Note: the PDK is modified. The flow below ran on IHP SG13G2 with a modified .lib file, in which the cells' delays, pin capacitances and power were randomly rescaled. The results are therefore not those of the original IHP SG13G2. The other PDK files (.lef, .gds, wire RC) are unchanged.

$ cat config.mk
export PLATFORM = ihp-sg13g2
export DESIGN_NAME = mem_stage
export DESIGN_NICKNAME = d
export VERILOG_FILES = /design/src/rtl/mem_stage_pkg.sv /design/src/rtl/mem_ext.sv /design/src/rtl/mem_stage.sv
export SDC_FILE = /design/constraint.sdc
export NUM_CORES = 1
export LEC_CHECK = 0
export ABC_AREA = 1
export BUFFER_PORTS_ARGS = -buffer_cell sg13g2_buf_2
export CAP_MARGIN = 25
export CORE_MARGIN = 24
export CORE_UTILIZATION = 30
export DETAILED_ROUTE_END_ITERATION = 8
export LIB_FILES = /design/modified/sg13g2_stdcell_typ_1p20V_25C.lib
export REMOVE_ABC_BUFFERS = 1
export SYNTH_ARGS = -nofsm -noshare
export SYNTH_HDL_FRONTEND = slang
export SYNTH_SLANG_ARGS = --single-unit
$ cat constraint.sdc
create_clock -name clk -period 1.75 [get_ports clk]
set_clock_uncertainty 0.2 [all_clocks]
set_input_delay 0.35 -clock clk [delete_from_list [all_inputs] [get_ports clk]]
set_output_delay 0.35 -clock clk [all_outputs]
set_load 0.05 [all_outputs]
$ cat src/rtl/mem_stage_pkg.sv
// Shared MIPS P7 definitions: memory opcodes, exception codes and the data-side address map.
package mips_defs;

  localparam logic [5:0] OP_LW  = 6'h23;
  localparam logic [5:0] OP_LH  = 6'h21;
  localparam logic [5:0] OP_LHU = 6'h25;
  localparam logic [5:0] OP_LB  = 6'h20;
  localparam logic [5:0] OP_LBU = 6'h24;
  localparam logic [5:0] OP_SW  = 6'h2B;
  localparam logic [5:0] OP_SH  = 6'h29;
  localparam logic [5:0] OP_SB  = 6'h28;

  localparam logic [4:0] EXC_NONE = 5'd0;
  localparam logic [4:0] EXC_ADEL = 5'd4;
  localparam logic [4:0] EXC_ADES = 5'd5;
  localparam logic [4:0] EXC_OV   = 5'd12;

  localparam logic [31:0] ADDR_EXC_HANDLER = 32'h0000_4180;
  localparam logic [31:0] ADDR_DM_TOP      = 32'h0000_2FFF;
  localparam logic [31:0] ADDR_TIMER0_BASE = 32'h0000_7F00;
  localparam logic [31:0] ADDR_TIMER1_BASE = 32'h0000_7F10;
  localparam logic [31:0] ADDR_IG_BASE     = 32'h0000_7F20;
  localparam logic [31:0] TIMER_WIN_BYTES  = 32'd12;
  localparam logic [31:0] IG_WIN_BYTES     = 32'd4;
  localparam logic [31:0] TIMER_COUNT_OFF  = 32'd8;

  typedef enum logic [1:0] {
    SZ_NONE,
    SZ_BYTE,
    SZ_HALF,
    SZ_WORD
  } acc_size_e;

  function automatic acc_size_e acc_size(input logic [5:0] op);
    case (op)
      OP_LW, OP_SW:          return SZ_WORD;
      OP_LH, OP_LHU, OP_SH:  return SZ_HALF;
      OP_LB, OP_LBU, OP_SB:  return SZ_BYTE;
      default:               return SZ_NONE;
    endcase
  endfunction

endpackage

$ cat src/rtl/mem_ext.sv
// Load extender: selects the addressed half/byte of the read word and sign/zero-extends it.
module mem_ext
  import mips_defs::*;
(
  input  logic [1:0]  addr_lo_i,
  input  logic [5:0]  op_i,
  input  logic [31:0] rdata_i,
  output logic [31:0] ldata_o
);

  logic [15:0] half;
  logic [7:0]  byte_sel;

  always_comb begin
    half = addr_lo_i[1] ? rdata_i[31:16] : rdata_i[15:0];
    case (addr_lo_i)
      2'd0:    byte_sel = rdata_i[7:0];
      2'd1:    byte_sel = rdata_i[15:8];
      2'd2:    byte_sel = rdata_i[23:16];
      default: byte_sel = rdata_i[31:24];
    endcase
  end

  always_comb begin
    ldata_o = rdata_i;
    case (op_i)
      OP_LH:   ldata_o = {{16{half[15]}}, half};
      OP_LHU:  ldata_o = {16'h0000, half};
      OP_LB:   ldata_o = {{24{byte_sel[7]}}, byte_sel};
      OP_LBU:  ldata_o = {24'h00_0000, byte_sel};
      default: ldata_o = rdata_i;
    endcase
  end

endmodule

$ cat src/rtl/mem_stage.sv
// P7 memory stage: E/M pipeline register, address-exception detection, store lane
// steering and load extension.
module mem_stage
  import mips_defs::*;
#(
  parameter logic [31:0] EXC_HANDLER = ADDR_EXC_HANDLER,
  parameter logic [31:0] DM_TOP      = ADDR_DM_TOP,
  parameter logic [31:0] TIMER0_BASE = ADDR_TIMER0_BASE,
  parameter logic [31:0] TIMER1_BASE = ADDR_TIMER1_BASE,
  parameter logic [31:0] IG_BASE     = ADDR_IG_BASE
) (
  input  logic        clk,
  input  logic        reset,
  input  logic        req,
  input  logic [31:0] e_instr,
  input  logic [31:0] e_aluout,
  input  logic [31:0] e_DMinput,
  input  logic [31:0] em_out,
  input  logic [4:0]  em_exc,
  input  logic [31:0] e_pc,
  input  logic        e_bd,
  input  logic [31:0] m_rdata,
  output logic [31:0] m_instr,
  output logic [31:0] m_pc,
  output logic        m_bd,
  output logic [31:0] m_out,
  output logic [31:0] m_addr,
  output logic [3:0]  m_byteen,
  output logic [31:0] m_wdata,
  output logic [31:0] m_ldata,
  output logic [4:0]  m_exc
);

  logic [31:0] instr_q, pc_q, out_q, addr_q, sdata_q;
  logic [31:0] instr_d, pc_d, out_d, addr_d, sdata_d;
  logic [4:0]  exc_q, exc_d;
  logic        bd_q, bd_d;

  always_comb begin
    if (req) begin
      instr_d = '0;
      pc_d    = EXC_HANDLER;
      bd_d    = 1'b0;
      out_d   = '0;
      addr_d  = '0;
      sdata_d = '0;
      exc_d   = EXC_NONE;
    end else begin
      instr_d = e_instr;
      pc_d    = e_pc;
      bd_d    = e_bd;
      out_d   = em_out;
      addr_d  = e_aluout;
      sdata_d = e_DMinput;
      exc_d   = em_exc;
    end
  end

  always_ff @(posedge clk or negedge reset) begin
    if (!reset) begin
      instr_q <= '0;
      pc_q    <= '0;
      bd_q    <= 1'b0;
      out_q   <= '0;
      addr_q  <= '0;
      sdata_q <= '0;
      exc_q   <= EXC_NONE;
    end else begin
      instr_q <= instr_d;
      pc_q    <= pc_d;
      bd_q    <= bd_d;
      out_q   <= out_d;
      addr_q  <= addr_d;
      sdata_q <= sdata_d;
      exc_q   <= exc_d;
    end
  end

  logic [5:0] op;
  acc_size_e  sz;
  logic       is_load, is_store;
  logic       in_dm, in_t0, in_t1, in_ig, in_dev;
  logic       misalign, narrow_dev, out_of_range, count_wr;

  always_comb begin
    op       = instr_q[31:26];
    sz       = acc_size(op);
    is_load  = (op == OP_LW) || (op == OP_LH) || (op == OP_LHU) ||
               (op == OP_LB) || (op == OP_LBU);
    is_store = (op == OP_SW) || (op == OP_SH) || (op == OP_SB);

    in_dm  = addr_q <= DM_TOP;
    in_t0  = (addr_q >= TIMER0_BASE) && (addr_q < TIMER0_BASE + TIMER_WIN_BYTES);
    in_t1  = (addr_q >= TIMER1_BASE) && (addr_q < TIMER1_BASE + TIMER_WIN_BYTES);
    in_ig  = (addr_q >= IG_BASE) && (addr_q < IG_BASE + IG_WIN_BYTES);
    in_dev = in_t0 || in_t1 || in_ig;

    misalign     = ((sz == SZ_WORD) && (addr_q[1:0] != 2'b00)) ||
                   ((sz == SZ_HALF) && addr_q[0]);
    narrow_dev   = in_dev && (sz != SZ_WORD);
    out_of_range = !(in_dm || in_dev);
    // Timer Count occupies the last word of each timer window and is read-only.
    count_wr     = (in_t0 && (addr_q >= TIMER0_BASE + TIMER_COUNT_OFF)) ||
                   (in_t1 && (addr_q >= TIMER1_BASE + TIMER_COUNT_OFF));
  end

  always_comb begin
    m_exc = EXC_NONE;
    if (exc_q != EXC_NONE)
      m_exc = exc_q;
    else if (is_load && (misalign || narrow_dev || out_of_range))
      m_exc = EXC_ADEL;
    else if (is_store && (misalign || narrow_dev || out_of_range || count_wr))
      m_exc = EXC_ADES;
  end

  always_comb begin
    m_byteen = '0;
    if (is_store && (m_exc == EXC_NONE) && !req) begin
      case (sz)
        SZ_WORD: m_byteen = '1;
        SZ_HALF: m_byteen = 4'b0011 << addr_q[1:0];
        SZ_BYTE: m_byteen = 4'b0001 << addr_q[1:0];
        default: m_byteen = '0;
      endcase
    end
  end

  always_comb begin
    case (op)
      OP_SH:   m_wdata = {2{sdata_q[15:0]}};
      OP_SB:   m_wdata = {4{sdata_q[7:0]}};
      default: m_wdata = sdata_q;
    endcase
  end

  mem_ext u_mem_ext (
    .addr_lo_i (addr_q[1:0]),
    .op_i      (op),
    .rdata_i   (m_rdata),
    .ldata_o   (m_ldata)
  );

  assign m_instr = instr_q;
  assign m_pc    = pc_q;
  assign m_bd    = bd_q;
  assign m_out   = out_q;
  assign m_addr  = addr_q;

endmodule

$ cat ihp-sg13g2_excerpts/config.mk
# Excerpt of ihp-sg13g2/config.mk
# A value set with ?= is a default, which the design's own settings replace.
export DONT_USE_CELLS += \
sg13g2_lgcp_1 \
sg13g2_sighold \
sg13g2_slgcp_1 \
sg13g2_dfrbp_2
export CORE_MARGIN ?= 17.5
export PLACE_DENSITY ?= 0.65
export MIN_ROUTING_LAYER    ?= Metal2
export MAX_ROUTING_LAYER    ?= Metal5
$ cat ihp-sg13g2_excerpts/tech.lef
# Excerpt of ihp-sg13g2/lef/sg13g2_tech.lef
LAYER Metal2
  TYPE ROUTING ;
  DIRECTION VERTICAL ;
  PITCH 0.48 ;
  WIDTH 0.20 ;
END Metal2
LAYER Metal3
  TYPE ROUTING ;
  DIRECTION HORIZONTAL ;
  PITCH 0.42 ;
  WIDTH 0.20 ;
END Metal3
LAYER Metal4
  TYPE ROUTING ;
  DIRECTION VERTICAL ;
  PITCH 0.48 ;
  WIDTH 0.20 ;
END Metal4
LAYER Metal5
  TYPE ROUTING ;
  DIRECTION HORIZONTAL ;
  PITCH 0.42 ;
  WIDTH 0.20 ;
END Metal5
# Excerpt of ihp-sg13g2/lef/sg13g2_stdcell.lef
SITE CoreSite
  CLASS CORE ;
  SIZE 0.48 BY 3.78 ;
END CoreSite
$ cat ihp-sg13g2_excerpts/setRC.tcl
# Excerpt of ihp-sg13g2/setRC.tcl
# kohm/um and pF/um, for estimates until the routed wires are extracted.
set_layer_rc -layer Metal2 -resistance 2.53519E-03 -capacitance 1.69121E-04
set_layer_rc -layer Metal3 -resistance 1.54329E-03 -capacitance 1.82832E-04
set_layer_rc -layer Metal4 -resistance 6.31424E-04 -capacitance 1.66454E-04
set_layer_rc -layer Metal5 -resistance 6.84051E-04 -capacitance 8.57431E-05
set_wire_rc -signal -resistance 2.07259E-03 -capacitance 1.73072E-04
set_wire_rc -clock -resistance 2.48603E-03 -capacitance 1.44812E-04
$ cat ihp-sg13g2_excerpts/modified/cells.lib
/* modified .lib: these are not the original PDK's values */
/* An excerpt, not the whole library; the values are the modified ones that the flow read. Cells:
   for some kinds of gate, the type with the most instances after synthesis (run 1). It also covers
   part of the worst setup path after synthesis (run 1). Some of that path's arcs have their delay
   table, with only the index points near the path's slews and loads. Further tables are examples,
   with their first few index points only. Everything else is left out. */
/* /design/modified/sg13g2_stdcell_typ_1p20V_25C.lib (modified) */
library (sg13g2_stdcell_typ_1p20V_25C) {
  delay_model : table_lookup;
  capacitive_load_unit (1,pf);
  leakage_power_unit : "1pW";
  time_unit : "1ns";
  voltage_unit : "1V";
  input_threshold_pct_fall : 50;
  input_threshold_pct_rise : 50;
  nom_voltage : 1.2;
  output_threshold_pct_fall : 50;
  output_threshold_pct_rise : 50;
  slew_lower_threshold_pct_fall : 20;
  slew_lower_threshold_pct_rise : 20;
  slew_upper_threshold_pct_fall : 80;
  slew_upper_threshold_pct_rise : 80;
  power_lut_template (POWER_7x7ds1) {
    variable_1 : input_transition_time;
    variable_2 : total_output_net_capacitance;
  }
  lu_table_template (TIMING_DELAY_7x7ds1) {
    variable_1 : input_net_transition;
    variable_2 : total_output_net_capacitance;
  }
  power_lut_template (passive_POWER_7x1ds1) {
    variable_1 : input_transition_time;
  }
  cell (sg13g2_a21oi_1) {
    area : 9.072;
    cell_leakage_power : 271.31;
    pin (Y) {
      direction : "output";
      function : "!((A1*A2)+B1)";
      max_capacitance : 0.3;
      timing () {
        related_pin : "A1";
        timing_sense : negative_unate;
        timing_type : combinational;
        cell_rise (TIMING_DELAY_7x7ds1) {
          index_1 ("0.0186, 0.0966");
          index_2 ("0.001, 0.0234");
          values ( \
            "0.032368, 0.123305", \
            "0.050127, 0.145702" \
          );
        }
      }
    }
    pin (A1) {
      direction : "input";
      capacitance : 0.00265225;
    }
    pin (A2) {
      direction : "input";
      capacitance : 0.00268355;
    }
    pin (B1) {
      direction : "input";
      capacitance : 0.0025329;
    }
  }
  cell (sg13g2_and2_1) {
    area : 9.072;
    cell_leakage_power : 338.521;
    pin (X) {
      direction : "output";
      function : "(A*B)";
      max_capacitance : 0.3;
      timing () {
        related_pin : "A";
        timing_sense : positive_unate;
        timing_type : combinational;
        cell_rise (TIMING_DELAY_7x7ds1) {
          index_1 ("0.0186, 0.0966, 0.174");
          index_2 ("0.001, 0.0234, 0.039");
          values ( \
            "0.0835348, 0.170203, 0.225269", \
            "0.124094, 0.211989, 0.266959", \
            "0.15071, 0.239646, 0.2949" \
          );
        }
      }
    }
    pin (A) {
      direction : "input";
      capacitance : 0.00172894;
    }
    pin (B) {
      direction : "input";
      capacitance : 0.00172456;
    }
  }
  cell (sg13g2_buf_1) {
    area : 7.2576;
    cell_leakage_power : 225.047;
    pin (X) {
      direction : "output";
      function : "A";
      max_capacitance : 0.3;
    }
    pin (A) {
      direction : "input";
      capacitance : 0.00215022;
    }
  }
  cell (sg13g2_buf_2) {
    area : 9.072;
    pin (X) {
      direction : "output";
      function : "A";
      max_capacitance : 0.6;
      timing () {
        related_pin : "A";
        timing_sense : positive_unate;
        timing_type : combinational;
        cell_fall (TIMING_DELAY_7x7ds1) {
          index_1 ("0.0186, 0.0966");
          index_2 ("0.001, 0.0468");
          values ( \
            "0.0567744, 0.113988", \
            "0.0905157, 0.148939" \
          );
        }
      }
    }
    pin (A) {
      direction : "input";
      capacitance : 0.0024883;
    }
  }
  cell (sg13g2_dfrbpq_1) {
    area : 48.9888;
    cell_leakage_power : 796.405;
    pin (Q) {
      direction : "output";
      function : "IQ";
      max_capacitance : 0.3;
      timing () {
        related_pin : "CLK";
        timing_sense : non_unate;
        timing_type : rising_edge;
        cell_rise (TIMING_DELAY_7x7ds1) {
          index_1 ("0.0186, 0.0966, 0.174");
          index_2 ("0.039, 0.0648");
          values ( \
            "0.18541, 0.235719", \
            "0.212194, 0.262252", \
            "0.23007, 0.28012" \
          );
        }
      }
    }
    pin (CLK) {
      direction : "input";
      capacitance : 0.00204956;
      internal_power () {
        rise_power (passive_POWER_7x1ds1) {
          index_1 ("0.0186, 0.0966, 0.174");
          values ( \
            "0.00894791, 0.00863501, 0.00865639" \
          );
        }
      }
    }
    pin (D) {
      direction : "input";
      capacitance : 0.00105052;
    }
    pin (RESET_B) {
      direction : "input";
      capacitance : 0.00376413;
    }
    ff (IQ,IQN) {
      clear : "RESET_B'";
      clocked_on : "CLK";
      next_state : "D";
    }
  }
  cell (sg13g2_inv_1) {
    area : 5.4432;
    cell_leakage_power : 104.585;
    pin (Y) {
      direction : "output";
      function : "!(A)";
      max_capacitance : 0.3;
      timing () {
        related_pin : "A";
        timing_sense : negative_unate;
        timing_type : combinational;
        cell_fall (TIMING_DELAY_7x7ds1) {
          index_1 ("0.0966, 0.174");
          index_2 ("0.001, 0.0234, 0.039");
          values ( \
            "0.0468274, 0.139063, 0.183469", \
            "0.05948, 0.179236, 0.231483" \
          );
        }
      }
      internal_power () {
        related_pin : "A";
        rise_power (POWER_7x7ds1) {
          index_1 ("0.0186, 0.0966");
          index_2 ("0.001, 0.0234");
          values ( \
            "0.00145764, 0.00187443", \
            "0.0014572, 0.00164242" \
          );
        }
      }
    }
    pin (A) {
      direction : "input";
      capacitance : 0.00272408;
    }
  }
  cell (sg13g2_inv_2) {
    area : 7.2576;
    pin (Y) {
      direction : "output";
      function : "!(A)";
      max_capacitance : 0.6;
      timing () {
        related_pin : "A";
        timing_sense : negative_unate;
        timing_type : combinational;
        cell_fall (TIMING_DELAY_7x7ds1) {
          index_1 ("0.0186, 0.0966");
          index_2 ("0.001, 0.0468");
          values ( \
            "0.0204173, 0.0845669", \
            "0.0403774, 0.138354" \
          );
        }
      }
    }
    pin (A) {
      direction : "input";
      capacitance : 0.00539114;
    }
  }
  cell (sg13g2_nand2_1) {
    area : 7.2576;
    cell_leakage_power : 166.553;
    pin (Y) {
      direction : "output";
      function : "!(A*B)";
      max_capacitance : 0.3;
    }
    pin (A) {
      direction : "input";
      capacitance : 0.00297251;
    }
    pin (B) {
      direction : "input";
      capacitance : 0.00306746;
    }
  }
  cell (sg13g2_nand2_2) {
    area : 10.8864;
    pin (Y) {
      direction : "output";
      function : "!(A*B)";
      max_capacitance : 0.6;
      timing () {
        related_pin : "A";
        timing_sense : negative_unate;
        timing_type : combinational;
        cell_fall (TIMING_DELAY_7x7ds1) {
          index_1 ("0.0966, 0.174, 0.3294");
          index_2 ("0.001, 0.0468");
          values ( \
            "0.0515841, 0.180078", \
            "0.064087, 0.218194", \
            "0.0809156, 0.278162" \
          );
        }
      }
    }
    pin (A) {
      direction : "input";
      capacitance : 0.00575937;
    }
    pin (B) {
      direction : "input";
      capacitance : 0.00588452;
    }
  }
  cell (sg13g2_nor2_1) {
    area : 7.2576;
    pin (Y) {
      direction : "output";
      function : "!(A+B)";
      max_capacitance : 0.3;
      timing () {
        related_pin : "B";
        timing_sense : negative_unate;
        timing_type : combinational;
        cell_rise (TIMING_DELAY_7x7ds1) {
          index_1 ("0.0186, 0.0966");
          index_2 ("0.001, 0.0234");
          values ( \
            "0.0460768, 0.218249", \
            "0.0758138, 0.264144" \
          );
        }
      }
    }
    pin (A) {
      direction : "input";
      capacitance : 0.00282783;
    }
    pin (B) {
      direction : "input";
      capacitance : 0.00271473;
    }
  }
  cell (sg13g2_nor2b_1) {
    area : 9.072;
    cell_leakage_power : 171.941;
    pin (Y) {
      direction : "output";
      function : "!(A+!B_N)";
      max_capacitance : 0.3;
      internal_power () {
        related_pin : "B_N";
        rise_power (POWER_7x7ds1) {
          index_1 ("0.0186, 0.0966");
          index_2 ("0.001, 0.0234");
          values ( \
            "0.00266316, 0.00276525", \
            "0.00260235, 0.00273303" \
          );
        }
      }
    }
    pin (A) {
      direction : "input";
      capacitance : 0.00271884;
    }
    pin (B_N) {
      direction : "input";
      capacitance : 0.00210731;
    }
  }
  cell (sg13g2_o21ai_1) {
    area : 9.072;
    cell_leakage_power : 179.829;
    pin (Y) {
      direction : "output";
      function : "!((A1+A2)*B1)";
      max_capacitance : 0.3;
      timing () {
        related_pin : "A2";
        timing_sense : negative_unate;
        timing_type : combinational;
        cell_rise (TIMING_DELAY_7x7ds1) {
          index_1 ("0.0186, 0.0966, 0.174");
          index_2 ("0.039, 0.0648");
          values ( \
            "0.320499, 0.496097", \
            "0.356119, 0.531834", \
            "0.391007, 0.566761" \
          );
        }
      }
    }
    pin (A1) {
      direction : "input";
      capacitance : 0.0034727;
    }
    pin (A2) {
      direction : "input";
      capacitance : 0.00344082;
    }
    pin (B1) {
      direction : "input";
      capacitance : 0.00330592;
    }
  }
  cell (sg13g2_or2_2) {
    area : 10.8864;
    cell_leakage_power : 400.123;
    pin (X) {
      direction : "output";
      function : "(A+B)";
      max_capacitance : 0.6;
      timing () {
        related_pin : "A";
        timing_sense : positive_unate;
        timing_type : combinational;
        cell_rise (TIMING_DELAY_7x7ds1) {
          index_1 ("0.0186, 0.0966, 0.174");
          index_2 ("0.001, 0.0468");
          values ( \
            "0.049933, 0.10364", \
            "0.0810915, 0.135375", \
            "0.102377, 0.158267" \
          );
        }
      }
    }
    pin (A) {
      direction : "input";
      capacitance : 0.00250521;
    }
    pin (B) {
      direction : "input";
      capacitance : 0.0023293;
    }
  }
}
The following results are with the modified .lib, not the original.
======== After elaboration in Yosys (flattened, before gate mapping) ========
Index checks and enable logic that the tools add are counted.
storage, ports and cells
  output and inout bits ................... 202
  input port bits ......................... 201
  flip-flop bits (word level) ............. 166
  word-level logic and storage cells ...... 84
operators by class
  order comparisons ....................... 9
  mux-type cells .......................... 17
  eq/ne operators ......................... 14
  reduce and logical (&&, ||, !) cells .... 35
  shift-type cells ........................ 2
operators by type and width
  cell                                                                                 number
  32-bit by 15-bit >= comparator with 1-bit output (second input constant)             5
  32-bit two-way mux                                                                   5
  32-bit one-hot mux with 4 select lines                                               1
  32-bit by 15-bit less-than comparator with 1-bit output (second input constant)      3
  32-bit one-hot mux with 2 select lines                                               1
  6-bit == test (second input constant)                                                8
  32-bit by 14-bit less-or-equal comparator with 1-bit output (second input constant)  1
  8-bit one-hot mux with 3 select lines                                                1
  16-bit two-way mux                                                                   1
  1-bit logical OR                                                                     14
  1-bit logical AND                                                                    12
  4-bit one-hot mux with 3 select lines                                                1
  5-bit two-way mux                                                                    2
  2-bit == test (second input constant)                                                3
  3-bit two-way mux                                                                    2
  2-bit one-hot mux with 3 select lines                                                1
  3-bit OR reduction                                                                   2
  5-bit logical NOT                                                                    1
  5-bit nonzero test                                                                   1
  2-bit by 1-bit == test with 1-bit output (second input constant)                     2
  4-bit two-way mux                                                                    1
  1-bit by 2-bit << shifter with 4-bit output (first input constant)                   1
  2-bit by 2-bit << shifter with 4-bit output (first input constant)                   1
  1-bit logical NOT                                                                    2
  5 further kinds                                                                      5

======== Longest topological paths before layout ========
Gate-level depths: netlist (run 1).
  depth in word-level cells ............... 17
  gate-level depth with buffers ........... 12
  mapped depth without buffers ............ 12

======== By module ========
From an unflattened synthesis (run 1), not the netlist that was laid out.
second synthesis, totals
  cell total of the unflattened synthesis .. 680
  area total of the unflattened synthesis .. 12589.2 um^2
by module, submodules not included
  module     seq. area each (um^2)  cells each  area each (um^2)  instances
  mem_stage  8132.1                 513         11107.4           1
  mem_ext    0.0                    167         1481.8            1

======== Least setup slack after synthesis (run 1) ========
Ideal clock, no wire load.
  path kind ............................... reg2out
  start point ............................. register instr_q[29] (netlist: m_instr[29])
  end point ............................... output m_wdata[24]
  stages on the path, launching flop included .. 8
  buffers on the path ..................... 1
  required time ........................... 1.200 ns
  data arrival time ....................... 1.294 ns
  slack ................................... -0.094 ns
  cells stage by stage .................... dfrbpq_1 -> inv_1 -> nor3_2 -> nand2_2 -> nor2_1 -> inv_2 -> buf_2 -> o21ai_1
on the way
  longest elaborated chain between the ends .. 2
  elaborated cells on any way between the ends .. 3
ends and longest elaborated chain
  element                                     RTL line          RTL
  start: declaration                          mem_stage.sv:34   logic [31:0] instr_q, pc_q, out_q, addr_q, sdata_q;
  start signal: assignment                    mem_stage.sv:69   instr_q <= instr_d;
  6-bit == test                               mem_stage.sv:130  case (op)
  32-bit one-hot mux with 2 select lines (*)  mem_stage.sv:130
  end: declaration                            mem_stage.sv:29   output logic [31:0] m_wdata,
Mark *: on every way between the ends. The rest lies on a longest branch, timed or not.

======== Final worst setup path (run 1) ========
  start point ............................. register instr_q[30] (netlist: m_instr[30])
  end point ............................... output m_ldata[29]
on the way
  longest elaborated chain between the ends .. 2
  elaborated cells on any way between the ends .. 5
ends and longest elaborated chain
  element                                     RTL line         RTL
  6-bit == test                               mem_ext.sv:26    case (op_i)
  32-bit one-hot mux with 4 select lines (*)  mem_ext.sv:26
  end: declaration                            mem_stage.sv:30  output logic [31:0] m_ldata,
Marks and branches as above.

======== Use of the excerpt's cells after synthesis (run 1) ========
cells by type
  library cell      number  area (um^2)
  dfrbpq_1          166     8132.1
  nor2b_1           164     1487.8
  inv_1             66      359.3
  o21ai_1           39      353.8
  a21oi_1           36      326.6
  buf_1             32      232.2
  nor2_1            29      210.5
  nand2_1           26      188.7
  buf_2             7       63.5
  inv_2             6       43.5
  nand2_2           4       43.5
  or2_2             1       10.9
  and2_1            1       9.1
  other types (13)  62      716.3
  all cells         639     12177.8

======== Worst setup path after synthesis (run 1), arc by arc ========
Ideal clock, no wire load.
start of the path
  path kind ............................... reg2out
  launch clock arrival .................... 0.0000 ns
arc by arc
  library cell  pins      edges         input transition (ns)  fanout  output load (pF)  arc delay (ns)  output arrival (ns)
  dfrbpq_1      CLK to Q  rise to rise  0.0000                 3       0.0555            0.2113          0.2113
  inv_1         A to Y    rise to fall  0.1623                 2       0.0084            0.0956          0.3069
  nor3_2        A to Y    fall to rise  0.0682                 2       0.0092            0.1598          0.4667
  nand2_2       A to Y    rise to fall  0.1359                 5       0.0154            0.1024          0.5691
  nor2_1        B to Y    fall to rise  0.0802                 1       0.0055            0.1066          0.6757
  inv_2         A to Y    rise to fall  0.0966                 10      0.0263            0.0944          0.7701
  buf_2         A to X    fall to fall  0.0689                 10      0.0282            0.1130          0.8831
  o21ai_1       A2 to Y   fall to rise  0.0522                 1       0.0500            0.4107          1.2938
end of the path
  data arrival time ....................... 1.2938 ns
  required time ........................... 1.2000 ns
  slack ................................... -0.0938 ns

The following results are with the modified .lib, not the original.
==> summary.md, run 1 <==
| Metric | Value |
|---|---|
| Run status | `finished, violations left` |
| Failing checks | `fanout limit, setup timing` |
| N_diodes | `0` |
| Yosys warning count | `1` |
| Setup-failing EPs final | `62` |
| Final-report hold violation count | `0` |
| Drt total wl | `46,300 um` |
| FP Rows | `52` |
| WHS | `48.7 ps` |
| Die Ht | `around 250 um` |
| Max-fanout violation count | `1` |
| Compound-Gate Fraction of Synth Area | `0.0764` |
| Vias in the first global route | `7,549` |
| Min Tclk post-route | `2080 ps` |
| Post-route antenna net violation count | `0` |
| Seq/Total Area, Yosys | `0.668` |
| Clock transition at path regs | `20 ps` |
| Gpl congestion | `0.611` |
| Largest family of logic cells by synthesized area | `simple AND/OR/NAND/NOR gates` |
| Core area | `~0.040 mm2` |
| Largest net degree at the start of global routing | `17` |
| CTS H-tree lvls | `5` |
| Setup Crit Path Kind | `flop to output port` |
| # Taps | `0` |
| Full die area | `a little over 0.06 mm2` |
| Worst EP required | `between 1000 and 1500 ps` |
| Overflow left after global routing | `0` |
| CP Capture Type | `output port` |
| Slew HR | `0.913` |
| First-pass DRT Iterations | `5` |
| Die width | `about 250 um` |
| Initial antenna violation count | `0` |
| Post-synthesis simple-gate area fraction | `0.193` |
| Maximum VDD drop | `roughly 9 mV` |
| PnR Total Power | `approximately 0.0094 W` |
| PD cells | `433 mW/mm2` |
| Tcrit/Tclk final | `1.19` |
| RSZ-0062 raised after global routing | `true` |
| #FFs+latches synth | `~170` |
| Crit Path Max Fanout | `6` |
| Vias | `7,230` |
| Final core area utilization | `0.552` |
| Initial core utilization | `0.308` |
| I/O pins | `403` |
| Root buffer cell | `buf_8` |
| Leakage | `~2700 nW` |
| PnR worst setup slack | `-327 ps` |
| Clock Tree Buf Depth | `3` |
| Synth top area share | `0.668` |
| Setup crit start kind | `flop` |
| Worst-margin pin slew | `between 200 and 250 ps` |
| Sink Count | `166` |
| DRC | `0` |
| Hold Path Class | `primary input to flop` |
| Mux cell area share after synthesis | `0` |
| Critical Path AT | `approximately 1500 ps` |
| IO Port Bufs | `about 400` |
| Yosys cell types | `26` |
| Max Fclk | `around 0.48 GHz` |
| Area Overhead vs Synth | `79.1%` |
| Ranking of synthesized cells by area | `dfrbpq_1 (67%), nor2b_1 (12%), inv_1 (3.0%)` |
| Synth Flop Type | `dfrbpq_1` |
| Layout cell share with drive strength beyond 1 | `0.426` |
| Post-Syn Area | `approximately 0.012 mm2` |
| Vias/cell | `about 5.4` |
| WL/cell | `34.3 um` |
| Post-DP HPWL | `33,100 um` |
| 1st-iter DRT viols | `479` |
| Mapped Cells | `639` |
| XOR/XNOR Fraction of Synth Area | `0` |
| TritonCTS Buffers | `49` |
| Final #Nets | `about 1,500` |
| Max_cap viols | `0` |
| Max-slew violation count | `0` |
| Yosys top cell by area | `dfrbpq_1` |
| Overall global routing resource usage | `0.0955` |
| CTS tree | `done` |
| First-pass GRT wire length | `64,600 um` |
| Avg Inst Size Synth | `19.1 um2` |
| Post-synth top cells | `dfrbpq_1 (166), nor2b_1 (164), inv_1 (66)` |
| Count leader, synth | `dfrbpq_1` |
placed cells by master (no fill, tap or decap), types with 9 or more instances in the layout:
master         netlist  final
a21oi_1             36     18
buf_1               32    103
a21oi_2              1     19
inv_1               66     51
nand3_1              9      9
nor2_1              29     17
buf_2                7    355
buf_16               0     19
dfrbpq_1           166    160
nand2_1             26     21
dlygate4sd3_1        0    165
nand2_2              4      9
buf_8                1     68
nor2b_1            164    164
o21ai_1             39     39
a22oi_1             11     11
buf_4                3     44
nor2_2              14     26
inv_2                6     19
flip-flops by register name, indices dropped and copies added (netlist names):
signal,cells
exc_q,5
m_addr,32
m_bd,1
m_instr,32
m_out,32
m_pc,32
sdata_q,32
final cells by class:
| type | count | area [um2] |
|---|---|---|
| Clock buffer | 55 | 1550 |
| Fill cell | 1994 | 17700 |
| Inverter | 72 | 437 |
| Multi-Input combinational cell | 358 | 3460 |
| Sequential cell | 166 | 8140 |
| Timing Repair Buffer | 699 | 8220 |
logic make-up after synthesis:
family / Yosys count
buffers and inverters: 115
flip-flops: 166
AO/OA/AOI/OAI: 95
AND/OR/NAND/NOR: 263
per-layer routing:
| layer | global-route usage | vias up | wire, um |
|---|---|---|---|
| Metal1 | - | 3560 | - |
| Metal2 | 0.247 | 3467 | 25500 |
| Metal3 | 0.141 | 203 | 19100 |
| Metal4 | 0.00593 | 0 | 1680 |
| Metal5 | 0 | - | 0 |
worst max-delay path, stage by stage (launching register included):
cell and delay [ps]:
dfrbpq_2 130, inv_4 30, nand2_2 60, buf_1 70, nor2_2 80, nand2_2 90
buf_4 100, nor3_2 130, o21ai_1 120, buf_8 100, buf_1 70, o21ai_1 60
buf_4 160
through the flow:
step / cells / worst slack [ps] / area, um2 / TNS [ps]
2_1_floorplan: 596 / -431 / 11800 / -13820
3_3_place_gp: 1098 / -69.8 / 16300 / -962
3_5_place_dp: 1099 / -86.5 / 16300 / -1400
4_1_cts: 1335 / -316 / 21500 / -13570
5_1_grt: 1350 / -444 / 21800 / -21060
6_report: 1350 / -327 / 21800 / -13360
report_power, final:
group / total [W] / internal [W] / switching, W
sequential: 0.00436 / 0.00431 / 0.0000524
clock: 0.00366 / 0.00249 / 0.00117
combinational: 0.00142 / 0.000592 / 0.000828
total: 0.00944 / 0.00739 / 0.00205
what timing repair did:
action,CTS,global route
setup buffers,19,18
pin swaps,12,21
gates resized for setup,149,42
endpoints found under the setup margin,62,62
endpoints found under the hold margin,165,0
hold buffers,165,0
final timing paths:
kind,to,startpoint,slack (ps),cells past startpoint
max,m_ldata[29],m_instr[30],-330,12
min,sdata_q[0],e_DMinput[0],50,2
max in group asynchronous,m_out[21],reset,780,4
min in group asynchronous,m_pc[23],reset,160,2
Note: power is estimated with default switching activity, not from simulation.
==> run 2, diff against run 1 <==
--- a/config.mk
+++ b/config.mk
@@ -8,10 +8,13 @@
 export ABC_AREA = 1
 export BUFFER_PORTS_ARGS = -buffer_cell sg13g2_buf_2
 export CAP_MARGIN = 25
+export CELL_PAD_IN_SITES_DETAIL_PLACEMENT = 1
+export CELL_PAD_IN_SITES_GLOBAL_PLACEMENT = 2
 export CORE_MARGIN = 24
-export CORE_UTILIZATION = 30
+export CORE_UTILIZATION = 28
 export DETAILED_ROUTE_END_ITERATION = 8
 export LIB_FILES = /design/modified/sg13g2_stdcell_typ_1p20V_25C.lib
+export PLACE_DENSITY_LB_ADDON = 0.1
 export REMOVE_ABC_BUFFERS = 1
 export SYNTH_ARGS = -nofsm -noshare
 export SYNTH_HDL_FRONTEND = slang
The following results are with the modified .lib, not the original.
==> run 2 against run 1 <==
Compared with the run above: the run still ends with fanout limit, setup timing unresolved; clock power about the same; critical path depth fell by 1; combinational power hardly changed; routed wire length is 3.4% lower; cell count is 0.37% lower; largest cell class unchanged; largest power group unchanged; utilization down 4.0 points; first-iteration DRC count shrank 47%; non-clock buffer count decreased by 5; sequential power about the same; via count decreased by 6.8%; critical path type unchanged; cell area down 0.20%.
==> summary.md, run 2 (same netlist as run 1, synthesis figures left out) <==
| Metric | Value |
|---|---|
| Root buffer cell | `buf_8` |
| Critical Path Sink | `m_byteen[0]` |
| Maximum VDD drop | `approximately 5.9 mV` |
| 1st-iter DRT viols | `around 260` |
| Largest net degree at the start of global routing | `17` |
| First-pass GRT wire length | `63,300 um` |
| I/O pins | `just over 400` |
| Comb pwr share | `0.149` |
| Overflow left after global routing | `0` |
| Post-route antenna net violation count | `0` |
| RSZ-0062 raised after global routing | `true` |
| FP Rows | `54` |
| Max_cap viols | `0` |
| TNS Setup | `-13,180 ps` |
| Final #Nets | `about 1,500` |
| Hold Path Class | `primary input to flop` |
| Leakage | `2840 nW` |
| Worst EP required | `around 1200 ps` |
| N_diodes | `0` |
| Full die area | `0.0658 mm2` |
| Most common cell after layout, fill and taps aside | `buf_2` |
| CP Capture Type | `output port` |
| Critical Path AT | `1490 ps` |
| Initial antenna violation count | `0` |
| Sequential share of power | `0.463` |
| Crit Path Max Fanout | `4` |
| Setup crit start kind | `flop` |
| Die width | `approximately 260 um` |
| # Taps | `0` |
| Overall global routing resource usage | `0.0887` |
| PnR worst setup slack | `-292 ps` |
| Setup Crit Path Kind | `flop to output port` |
| TritonCTS Buffers | `between 40 and 50` |
| Most frequent cells in the layout | `buf_2 (355), dlygate4sd3_1 (166), nor2b_1 (164), dfrbpq_1 (161), buf_1 (96)` |
| Slew HR | `0.906` |
| Setup-failing EPs final | `between 60 and 70` |
| PD cells | `around 430 mW/mm2` |
| Post-DP HPWL | `34,600 um` |
| Area after DPL | `around 0.016 mm2` |
| IO Port Bufs | `between 400 and 500` |
| NetSw | `between 0.002 and 0.0025 W` |
| Vias/cell | `roughly 5` |
| Max-slew violation count | `0` |
| Final-report hold violation count | `0` |
| Initial core utilization | `0.286` |
| CTS H-tree lvls | `5` |
| WL/cell | `~33 um` |
| Worst-margin pin slew | `roughly 240 ps` |
| Core area | `between 0.04 and 0.05 mm2` |
| Min Tclk post-route | `between 2000 and 2500 ps` |
| Tcrit/Tclk final | `1.17` |
| WL Metal4 | `roughly 150 um` |
| Final Instance Area | `between 0.02 and 0.025 mm2` |
| CP Launch Point | `m_addr[31]` |
| Vias | `~6,700` |
| Max-fanout violation count | `1` |
| First-pass DRT Iterations | `4` |
| WL Metal2 | `23,800 um` |
| Clock Power Share | `0.388` |
| Final core area utilization | `0.512` |
| Layout cell share with drive strength beyond 1 | `0.420` |
| Area Overhead vs Synth | `78.7%` |
| Sw frac | `0.213` |
| Failing checks | `fanout limit, setup timing` |
| Routed length on Metal3 | `just over 20,000 um` |
| Run status | `finished, violations left` |
| Sink Count | `~170` |
| Clock transition at path regs | `20 ps` |
| DRC | `0` |
| Gpl congestion | `0.619` |
| Die Ht | `roughly 260 um` |
| Max Fclk | `0.490 GHz` |
| Drt total wl | `44,700 um` |
| Vias in the first global route | `7,654` |
| Clock Tree Buf Depth | `3` |
| CTS tree | `done` |
| Internal power | `~0.0074 W` |
[run 2: changes by cell type in the layout (fill, tap and decap cells not counted), moves of 2 or more]
cell and delta:
buf_1 -7, inv_1 +2, buf_8 +3, a21oi_1 +4, buf_4 -2, a21oi_2 -4
[run 2: repair_timing]
item | 4_1_cts | 5_1_grt
hold buffers | 166 | 0
endpoints found under the hold margin | 166 | 0
endpoints found under the setup margin | 62 | 63
setup buffers | 18 | 14
pin swaps | 17 | 17
gates resized for setup | 147 | 27
[run 2: layer usage]
layer / track usage / vias to the layer above / part of all wire
Metal1: - / 3557 / -
Metal2: 0.213 / 3146 / 0.53
Metal3: 0.148 / 33 / 0.46
Metal4: 0 / 0 / 0.0034
Metal5: 0 / - / 0
[run 2: layout make-up]
type,instances,area [um2]
fillers,2758,20800
repair buffers,694,8230
flip-flops and latches,166,8140
multi-input cells,358,3420
clock buffers,55,1550
inverters,72,430
[run 2: how the worst min path moves through the flow]
stage	from	to	slack [ps]	cells past startpoint
5_1_grt	req	m_pc[30]	20	2
2_1_floorplan	req	exc_q[0]	200	1
6_report	req	m_pc[30]	30	2
3_5_place_dp	e_pc[14]	m_pc[14]	300	2
3_3_place_gp	e_pc[14]	m_pc[14]	290	2
4_1_cts	req	m_pc[30]	40	2
[run 2: power groups by stage]
stage | Combinational (W) | Clock, W | Sequential (W)
floorplan | 0.000294 | 0 | 0.00464
global placement | 0.00108 | 0 | 0.00437
detailed placement | 0.00108 | 0 | 0.00438
CTS | 0.00139 | 0.00370 | 0.00435
global route | 0.00150 | 0.00390 | 0.00437
finish | 0.00141 | 0.00365 | 0.00436
[run 2: critical path, stage by stage, from the launching register on]
cell      delay (ps)
dfrbpq_1         120
nor2_2            70
nand3_1          120
nor2_2           150
nand3b_1         150
nand2_2           60
nand2_1           70
a21oi_1           80
nand3_1          100
buf_4            100
a21oi_2           50
buf_8             90
[run 2: through the flow]
step                      setup WS [ps]  power, W  instances  hold slack, ps
after floorplan                    -431   0.00494        596             197
after global placement            -91.6   0.00546       1097             295
after detailed placement           -128   0.00546       1097             297
after CTS                          -359   0.00944       1334            40.5
after global routing               -477   0.00976       1345            21.0
final                              -292   0.00941       1345            33.1
==> run 3, diff against run 2 <==
--- a/config.mk
+++ b/config.mk
@@ -10,6 +10,7 @@
 export CAP_MARGIN = 25
 export CELL_PAD_IN_SITES_DETAIL_PLACEMENT = 1
 export CELL_PAD_IN_SITES_GLOBAL_PLACEMENT = 2
+export CORE_ASPECT_RATIO = 1.75
 export CORE_MARGIN = 24
 export CORE_UTILIZATION = 28
 export DETAILED_ROUTE_END_ITERATION = 8
The following results are with the modified .lib, not the original.
==> run 3 against run 2 <==
Compared with the run above: the flow still finishes with violations (fanout limit, setup timing); power decreased by 0.46%; routed wire length increased by 2.6%; non-clock buffer count increased by 25; worst setup slack got worse by 140 ps; cell count increased by 1.9%; critical path type unchanged; highest routed layer unchanged.
==> summary.md, run 3 (same netlist as run 1, synthesis figures left out) <==
| Metric | Value |
|---|---|
| Run status | `finished, violations left` |
| Failing checks | `fanout limit, setup timing` |
| PnR Total Power | `approximately 0.0094 W` |
| CTS H-tree lvls | `5` |
| Die Ht | `roughly 320 um` |
| Min Tclk post-route | `2180 ps` |
| Root buffer cell | `buf_8` |
| TritonCTS Buffers | `about 50` |
| Final #Nets | `around 1,600` |
| CTS tree | `done` |
| Most frequent cells in the layout | `buf_2 (353), dlygate4sd3_1 (166), nor2b_1 (164), dfrbpq_1 (163), buf_1 (119)` |
| Max Fclk | `between 0.4 and 0.5 GHz` |
| WHS | `approximately 120 ps` |
| Maximum VDD drop | `roughly 9.9 mV` |
| Gpl congestion | `about 0.6` |
| Max-slew violation count | `0` |
| Hold Path Class | `primary input to flop` |
| Area Overhead vs Synth | `80.9%` |
| Tcrit/Tclk final | `1.25` |
| Setup Crit Path Kind | `flop to output port` |
| Vias/cell | `around 5.0` |
| WL Metal2 | `roughly 26,000 um` |
| PD cells | `425 mW/mm2` |
| RSZ-0062 raised after global routing | `true` |
| Overflow left after global routing | `0` |
| Slew HR | `0.895` |
| Final Instance Area | `0.0220 mm2` |
| Layout cell share with drive strength beyond 1 | `0.409` |
| I/O pins | `roughly 400` |
| Leakage | `roughly 2900 nW` |
| Setup-failing EPs final | `63` |
| Crit Path Max Fanout | `2` |
| Drt total wl | `roughly 46,000 um` |
| Final core area utilization | `0.514` |
| Initial core utilization | `0.284` |
| Vias in the first global route | `between 7,000 and 8,000` |
| WL Metal4 | `648 um` |
| Critical Path AT | `around 1600 ps` |
| Clock Power Share | `0.383` |
| Worst EP required | `1200 ps` |
| Overall global routing resource usage | `0.0901` |
| NetSw | `0.00195 W` |
| Sink Count | `166` |
| Setup crit start kind | `flop` |
| Largest net degree at the start of global routing | `17` |
| Routed length on Metal3 | `slightly below 20,000 um` |
| Sw frac | `0.209` |
| Final-report hold violation count | `0` |
| Comb pwr share | `0.152` |
| Sequential share of power | `0.465` |
| Internal power | `approximately 0.0074 W` |
| First-pass GRT wire length | `63,400 um` |
| 1st-iter DRT viols | `between 200 and 250` |
| Initial antenna violation count | `1` |
| IO Port Bufs | `~400` |
| Area after DPL | `approximately 0.016 mm2` |
| WL/cell | `between 30 and 40 um` |
| Worst-margin pin slew | `~260 ps` |
| Most common cell after layout, fill and taps aside | `buf_2` |
| N_diodes | `0` |
| # Taps | `0` |
| FP Rows | `72` |
| Die width | `approximately 210 um` |
| Core area | `0.0428 mm2` |
| Post-route antenna net violation count | `0` |
| Clock transition at path regs | `20 ps` |
| Pre-CTS setup slack | `-67.5 ps` |
| Clock Tree Buf Depth | `3` |
| Full die area | `0.0666 mm2` |
| Max-fanout violation count | `1` |
| Vias | `slightly below 7,000` |
| Max_cap viols | `0` |
| Post-DP HPWL | `between 30,000 and 40,000 um` |
| CP Capture Type | `output port` |
| First-pass DRT Iterations | `4` |
| DRC | `0` |
| PnR worst setup slack | `-432 ps` |
-- run 3: cell types whose count changed in the layout (fill, tap and decap cells not counted), moves of 5 or more --
cell and change:
buf_8 +5, inv_2 -5, inv_1 +5, buf_1 +23
-- run 3: layout make-up --
class / count / area [um2]
fill: 2787 / 20800
timing repair buffer: 719 / 8510
sequential: 166 / 8140
multi-input combinational: 358 / 3420
clock buffer: 55 / 1550
inverter: 72 / 421
-- run 3: critical path: stages (launching register included) --
cell and delay [ps]:
dfrbpq_1 130, buf_1 60, buf_1 60, buf_1 60
buf_1 60, buf_1 60, buf_1 60, buf_1 70
buf_1 70, buf_1 60, buf_1 80, buf_1 80
buf_1 70, buf_1 70, buf_1 70, buf_1 90
buf_2 80, buf_8 80
-- run 3: repair_timing --
action / in CTS / in global routing
resized for setup: 146 / 37
hold endpoints to repair: 166 / 0
hold buffers: 166 / 0
pin swaps: 14 / 20
setup buffers: 19 / 31
endpoints found under the setup margin: 62 / 62
-- run 3: final timing paths --
kind	from	end	slack [ps]	depth (start not counted)
setup / recovery	m_instr[30]	m_instr[30]	-430	17
hold / removal	req	exc_q[0]	120	3
max in group asynchronous	reset	m_addr[27]	870	4
min in group asynchronous	reset	m_instr[15]	130	2
-- run 3: per-layer routing --
layer	part of all wire	track usage
Metal2	0.56	0.237
Metal3	0.42	0.135
Metal4	0.014	0
Metal5	0	0
-- run 3: power groups by stage --
stage | Clock [W] | Sequential (W) | Combinational, W
after floorplan | 0 | 0.00464 | 0.000294
after global placement | 0 | 0.00437 | 0.00109
after detailed placement | 0 | 0.00438 | 0.00109
after CTS | 0.00365 | 0.00435 | 0.00141
after global routing | 0.00382 | 0.00437 | 0.00152
final | 0.00359 | 0.00436 | 0.00142
-- run 3: through the flow --
stage	instances	setup TNS, ps
6_report	1370	-15170
4_1_cts	1345	-14110
5_1_grt	1370	-23570
3_5_place_dp	1108	-1320
3_3_place_gp	1108	-566
2_1_floorplan	596	-13820
